File: config.mk
export PLATFORM = ihp-sg13g2
export DESIGN_NAME = controle_multiciclo
export DESIGN_NICKNAME = d
export VERILOG_FILES = /design/src/rtl/controle_multiciclo.sv
export SDC_FILE = /design/constraint.sdc
export NUM_CORES = 1
export LEC_CHECK = 0
export BUFFER_PORTS_ARGS = -buffer_cell sg13g2_buf_1
export CORE_MARGIN = 24
export CORE_UTILIZATION = 45
export DETAILED_ROUTE_END_ITERATION = 10
export PLACE_DENSITY = 0.68
export SYNTH_ARGS = -nofsm -noshare
export SYNTH_HDL_FRONTEND = slang
export SYNTH_SLANG_ARGS = --single-unit
File: constraint.sdc
create_clock -name clk -period 1.7 [get_ports clk]
set_input_delay 0.34 -clock clk [delete_from_list [all_inputs] [get_ports clk]]
set_output_delay 0.34 -clock clk [all_outputs]
set_load 0.005 [all_outputs]
File: src/rtl/controle_multiciclo.sv
// Multicycle control FSM for the RV64I-subset datapath.
// Sequences fetch/decode/execute, memory handshake, halt and retire count.
module controle_multiciclo #(
  parameter int CNT_WIDTH   = 64,
  parameter int MEM_TIMEOUT = 255
) (
  input  logic                 clk,
  input  logic                 rst,
  input  logic [6:0]           opcode,
  input  logic [2:0]           funct3,
  input  logic                 funct7_5,
  input  logic                 zero,
  input  logic                 dmem_ack,
  output logic                 pc_write,
  output logic                 pc_src,
  output logic                 ir_write,
  output logic                 pc_old_write,
  output logic                 ab_write,
  output logic [1:0]           alu_src_a,
  output logic [1:0]           alu_src_b,
  output logic [1:0]           alu_op,
  output logic                 alu_out_write,
  output logic                 dmem_read,
  output logic                 dmem_write,
  output logic                 mdr_write,
  output logic                 reg_write,
  output logic [1:0]           mem_to_reg,
  output logic                 halted,
  output logic [1:0]           err,
  output logic [3:0]           state_out,
  output logic [CNT_WIDTH-1:0] instret
);

  localparam int WW = (MEM_TIMEOUT > 1) ? $clog2(MEM_TIMEOUT) : 1;
  localparam logic [WW-1:0] WAIT_MAX = WW'(MEM_TIMEOUT - 1);

  typedef enum logic [3:0] {
    FETCH    = 4'd0,
    DECODE   = 4'd1,
    EXEC_R   = 4'd2,
    EXEC_I   = 4'd3,
    LUI      = 4'd4,
    MEM_ADDR = 4'd5,
    MEM_RD   = 4'd6,
    MEM_WR   = 4'd7,
    MEM_WB   = 4'd8,
    ALU_WB   = 4'd9,
    BRANCH   = 4'd10,
    JAL      = 4'd11,
    HALT     = 4'd12
  } state_e;

  state_e               state_q, state_d;
  logic [1:0]           err_q, err_d;
  logic [WW-1:0]        wait_q, wait_d;
  logic [CNT_WIDTH-1:0] instret_q;
  logic                 retire;

  logic is_r, is_i, is_lui, is_ld, is_sd, is_br, is_jal, is_ebrk;

  assign is_r    = (opcode == 7'b0110011) && (funct3 == 3'b000);
  assign is_i    = (opcode == 7'b0010011) && (funct3 == 3'b000);
  assign is_lui  = (opcode == 7'b0110111);
  assign is_ld   = (opcode == 7'b0000011) && (funct3 == 3'b011);
  assign is_sd   = (opcode == 7'b0100011) && (funct3 == 3'b011);
  assign is_br   = (opcode == 7'b1100011) && (funct3[2:1] == 2'b00);
  assign is_jal  = (opcode == 7'b1101111);
  assign is_ebrk = (opcode == 7'b1110011);

  always_ff @(posedge clk) begin
    if (rst) begin
      state_q   <= FETCH;
      err_q     <= 2'd0;
      wait_q    <= '0;
      instret_q <= '0;
    end else begin
      state_q <= state_d;
      err_q   <= err_d;
      wait_q  <= wait_d;
      if (retire)
        instret_q <= instret_q + CNT_WIDTH'(1);
    end
  end

  always_comb begin
    state_d       = state_q;
    err_d         = err_q;
    wait_d        = '0;
    retire        = 1'b0;
    pc_write      = 1'b0;
    pc_src        = 1'b0;
    ir_write      = 1'b0;
    pc_old_write  = 1'b0;
    ab_write      = 1'b0;
    alu_src_a     = 2'd0;
    alu_src_b     = 2'd0;
    alu_op        = 2'd0;
    alu_out_write = 1'b0;
    dmem_read     = 1'b0;
    dmem_write    = 1'b0;
    mdr_write     = 1'b0;
    reg_write     = 1'b0;
    mem_to_reg    = 2'd0;
    halted        = 1'b0;
    unique case (state_q)
      FETCH: begin
        ir_write     = 1'b1;
        pc_old_write = 1'b1;
        pc_write     = 1'b1;
        alu_src_b    = 2'd1;
        state_d      = DECODE;
      end
      DECODE: begin
        ab_write      = 1'b1;
        alu_out_write = 1'b1;
        alu_src_a     = 2'd2;
        alu_src_b     = 2'd2;
        unique case (1'b1)
          is_r:          state_d = EXEC_R;
          is_i:          state_d = EXEC_I;
          is_lui:        state_d = LUI;
          is_ld, is_sd:  state_d = MEM_ADDR;
          is_br:         state_d = BRANCH;
          is_jal:        state_d = JAL;
          is_ebrk:       state_d = HALT;
          default: begin
            state_d = HALT;
            err_d   = 2'd1;
          end
        endcase
      end
      EXEC_R: begin
        alu_src_a     = 2'd1;
        alu_op        = funct7_5 ? 2'd1 : 2'd0;
        alu_out_write = 1'b1;
        state_d       = ALU_WB;
      end
      EXEC_I: begin
        alu_src_a     = 2'd1;
        alu_src_b     = 2'd2;
        alu_out_write = 1'b1;
        state_d       = ALU_WB;
      end
      LUI: begin
        alu_src_b     = 2'd2;
        alu_op        = 2'd2;
        alu_out_write = 1'b1;
        state_d       = ALU_WB;
      end
      ALU_WB: begin
        reg_write = 1'b1;
        retire    = 1'b1;
        state_d   = FETCH;
      end
      MEM_ADDR: begin
        alu_src_a     = 2'd1;
        alu_src_b     = 2'd2;
        alu_out_write = 1'b1;
        state_d       = (opcode == 7'b0000011) ? MEM_RD : MEM_WR;
      end
      MEM_RD, MEM_WR: begin
        dmem_read  = (state_q == MEM_RD);
        dmem_write = (state_q == MEM_WR);
        // ack in the last allowed cycle still completes normally
        if (dmem_ack) begin
          mdr_write = (state_q == MEM_RD);
          retire    = (state_q == MEM_WR);
          state_d   = (state_q == MEM_RD) ? MEM_WB : FETCH;
        end else if (wait_q == WAIT_MAX) begin
          state_d = HALT;
          err_d   = 2'd2;
        end else begin
          wait_d = wait_q + WW'(1);
        end
      end
      MEM_WB: begin
        reg_write  = 1'b1;
        mem_to_reg = 2'd1;
        retire     = 1'b1;
        state_d    = FETCH;
      end
      BRANCH: begin
        alu_src_a = 2'd1;
        alu_op    = 2'd1;
        if ((funct3 == 3'b000 && zero) || (funct3 == 3'b001 && !zero)) begin
          pc_write = 1'b1;
          pc_src   = 1'b1;
        end
        retire  = 1'b1;
        state_d = FETCH;
      end
      JAL: begin
        reg_write  = 1'b1;
        mem_to_reg = 2'd2;
        pc_write   = 1'b1;
        pc_src     = 1'b1;
        retire     = 1'b1;
        state_d    = FETCH;
      end
      HALT: halted = 1'b1;
      default: state_d = HALT;
    endcase
    if (rst) begin
      pc_write      = 1'b0;
      pc_src        = 1'b0;
      ir_write      = 1'b0;
      pc_old_write  = 1'b0;
      ab_write      = 1'b0;
      alu_src_a     = 2'd0;
      alu_src_b     = 2'd0;
      alu_op        = 2'd0;
      alu_out_write = 1'b0;
      dmem_read     = 1'b0;
      dmem_write    = 1'b0;
      mdr_write     = 1'b0;
      reg_write     = 1'b0;
      mem_to_reg    = 2'd0;
      halted        = 1'b0;
    end
  end

  assign err       = err_q;
  assign state_out = state_q;
  assign instret   = instret_q;

endmodule

==> results.md <==
- Largest net degree at the start of global routing: 17
- Synthesis Warnings: 1
- Crit path launch: state_out[0]
- Starting Density: 0.467
- Via count: 4273
- Failing checks: max-fanout violations
- Share of layout cells above drive strength 1: 0.0463
- Crit path DAT: 1.28 ns
- Ant diodes: 0
- WL per Instance: 23.1 um
- Gr ovfl total: 0
- Peak VDD IR: 0.0258 V
- # nets final: between 700 and 800
- Most common cell after layout, fill and taps aside: buf_1
- Clock-pin slew on the worst setup and hold paths: 0.03 ns
- Hold WS: 0.302 ns
- DIE WIDTH: between 150 and 200 um
- Global placement routability congestion: about 0.55
- Core Footprint: 18100 um^2
- Clk sink count: 78
- Die area: ~34000 um^2
- Max Cap Viol: 0
- PD cells: between 300 and 400 nW/um^2
- CP Capture Type: output pin
- Tapcell count: 0
- Ys flop type: dfrbpq_1
- Slowest stage cell, crit path: dfrbpq_1
- CP peak stage delay: approximately 0.21 ns
- Min-Delay Path Class: reg -> reg
- F_max: 616 MHz
- Initial antenna violation count: 0
- Row count: 35
- Reg-to-Reg Start: instret[26]
- R2R Setup Slk: around 0.11 ns
- Most frequent cells in the layout: buf_1, nor2_1, dfrbpq_1, tiehi, nand2_1
- Outcome: finished, violations left
- Metal3 WL: 7430 um
- First-pass GRT wire length: 27400 um
- Synth Register Bits: 78
- Final max-slew violation count: 0
- Clk root buf: buf_4
- Final total power: 4.06 mW
- GRT Util Overall: 0.0693
- Cell mode on critical path: buf_1
- Drt total wl: 17500 um
- Least-Margin Pin Slew: 0.306 ns
- Fin crit period: 1.62 ns
- Antenna-violating nets left: 0
- Register area share after synthesis: 0.452
- Hold buffers post-CTS: 0
- Slew HR: 0.878
- DRC violations left: 0
- Fin crit share: 0.955
- First-pass DRT Iterations: 4
- Crit path to: pc_old_write
- R2r worst-path depth: 7
- Synthesis-to-finish area growth: 20.8%
- Final hold vios: 0
- Max-fanout violation count: 1
- Metal2 WL: 9840 um
- # IOs: 104
- CP Class: reg -> out
- Vias/cell: about 5.7
- Vias in the first global route: 4224
- Clk_skew: 0.00939 ns
- H-Tree Depth: 4
- Maximum fanout along the worst path: 6
- Worst r2r dst: instret[45]
- # port buffers: 103
- Final setup violation count: 0
- Die H: 185 um
- Leak Pwr: 524 nW
- Metal4 routed WL: between 200 and 250 um
- Clock Path Buffers: 2
- Setup crit start kind: register
- Post-layout util: 0.565
- TritonCTS clock tree: built
- Cells after Synth: 546
- Drt first-iter violations: 239
- Number of buffers created by CTS: 17
- Worst-skew pair later-pin latency: approximately 0.33 ns
- Synth cell types: 33
- CP cell instances: buf_1 -> inv_2 -> nand2_2 -> nor4_2 -> buf_1 -> buf_1
- Worst EP required: about 1.4 ns
- Cell area after synthesis: 8460 um^2
- Avg Inst Size Synth: 15.5 um^2
- Dpl hpwl: 13900 um
## layer usage
metal | track usage | vias up | share of wire
Metal4 | 0.000792 | 0 | 0.012
Metal1 | - | 2284 | -
Metal3 | 0.105 | 65 | 0.43
Metal5 | 0 | - | 0
Metal2 | 0.180 | 1924 | 0.56
## worst max-delay path: cells and delay by family, from the launching register on
family                 cells  cell delay (ns)
buffers and inverters      4             0.44
AND/OR/NAND/NOR            2             0.31
flip-flops                 1             0.21
## cells in the mapped netlist, types with 4 or more instances
library cell / number / share of area
nor2b_1: 23 / 0.025
nor2_1: 78 / 0.067
nand3_1: 27 / 0.029
nand4_1: 24 / 0.031
and2_1: 8 / 0.0086
o21ai_1: 25 / 0.027
or3_1: 19 / 0.029
xor2_1: 21 / 0.036
nor3_1: 21 / 0.023
mux2_1: 26 / 0.056
dfrbpq_1: 78 / 0.45
or2_1: 5 / 0.0054
nand2b_1: 6 / 0.0064
or4_1: 4 / 0.0069
and4_1: 4 / 0.0069
xnor2_1: 7 / 0.012
a21oi_1: 28 / 0.030
nor4_1: 23 / 0.030
buf_1: 29 / 0.025
inv_1: 20 / 0.013
buf_2: 12 / 0.013
nand2_1: 37 / 0.032
## final cells by class
type	count	area, um^2
clock buffers	17	392
clock inverters	2	10.9
fillers	1044	7880
inverters	20	111
multi-input cells	401	4140
flip-flops and latches	78	3820
tie cells	78	566
repair buffers	160	1180
## per-stage QoR
stage	std cells	setup WS [ns]	area [um^2]	setup TNS, ns
5_1_grt	756	-0.0255	10200	-0.0580
3_5_place_dp	734	0.0266	9770	0
3_3_place_gp	734	0.0961	9770	0
2_1_floorplan	623	0.293	9020	0
6_report	756	0.0761	10200	0
4_1_cts	753	0.0470	10200	0
## kinds of logic after synthesis
kind of cell,count (synthesis),synth area share
AOI/OAI and AO/OA,56,0.0618
xor gates and xnor gates,28,0.0480
buffers and inverters,66,0.0613
DFF,78,0.452
muxes,26,0.0558
other,1,0.000858
and+or+nand+nor,291,0.320
## sequential cells by signal, summed over array words and instances (netlist names)
name       flops
instret       64
wait_q         8
state_out      4
err            2
## worst min path at each step
stage | cells past startpoint | startpoint | end
2_1_floorplan | 2 | err[0] | err[0]
3_3_place_gp | 2 | err[0] | err[0]
3_5_place_dp | 2 | err[0] | err[0]
4_1_cts | 2 | err[0] | err[0]
5_1_grt | 2 | err[0] | err[0]
6_report | 2 | err[0] | err[0]
## report_power, final
part / internal [mW] / total [mW] / switching, mW
combinational: 0.109 / 0.324 / 0.215
sequential: 2.52 / 2.54 / 0.0176
clock: 0.712 / 1.20 / 0.487
## timing repair
| action | 4_1_cts | 5_1_grt |
|---|---|---|
| hold endpoints to repair | 0 | 0 |
| pin swaps | 0 | 2 |
| gates resized for setup | 1 | 4 |
| endpoints found under the setup margin | 1 | 6 |
| setup buffers | 0 | 3 |
| cloned | 0 | 0 |
Power figures use the tool's default switching activity.
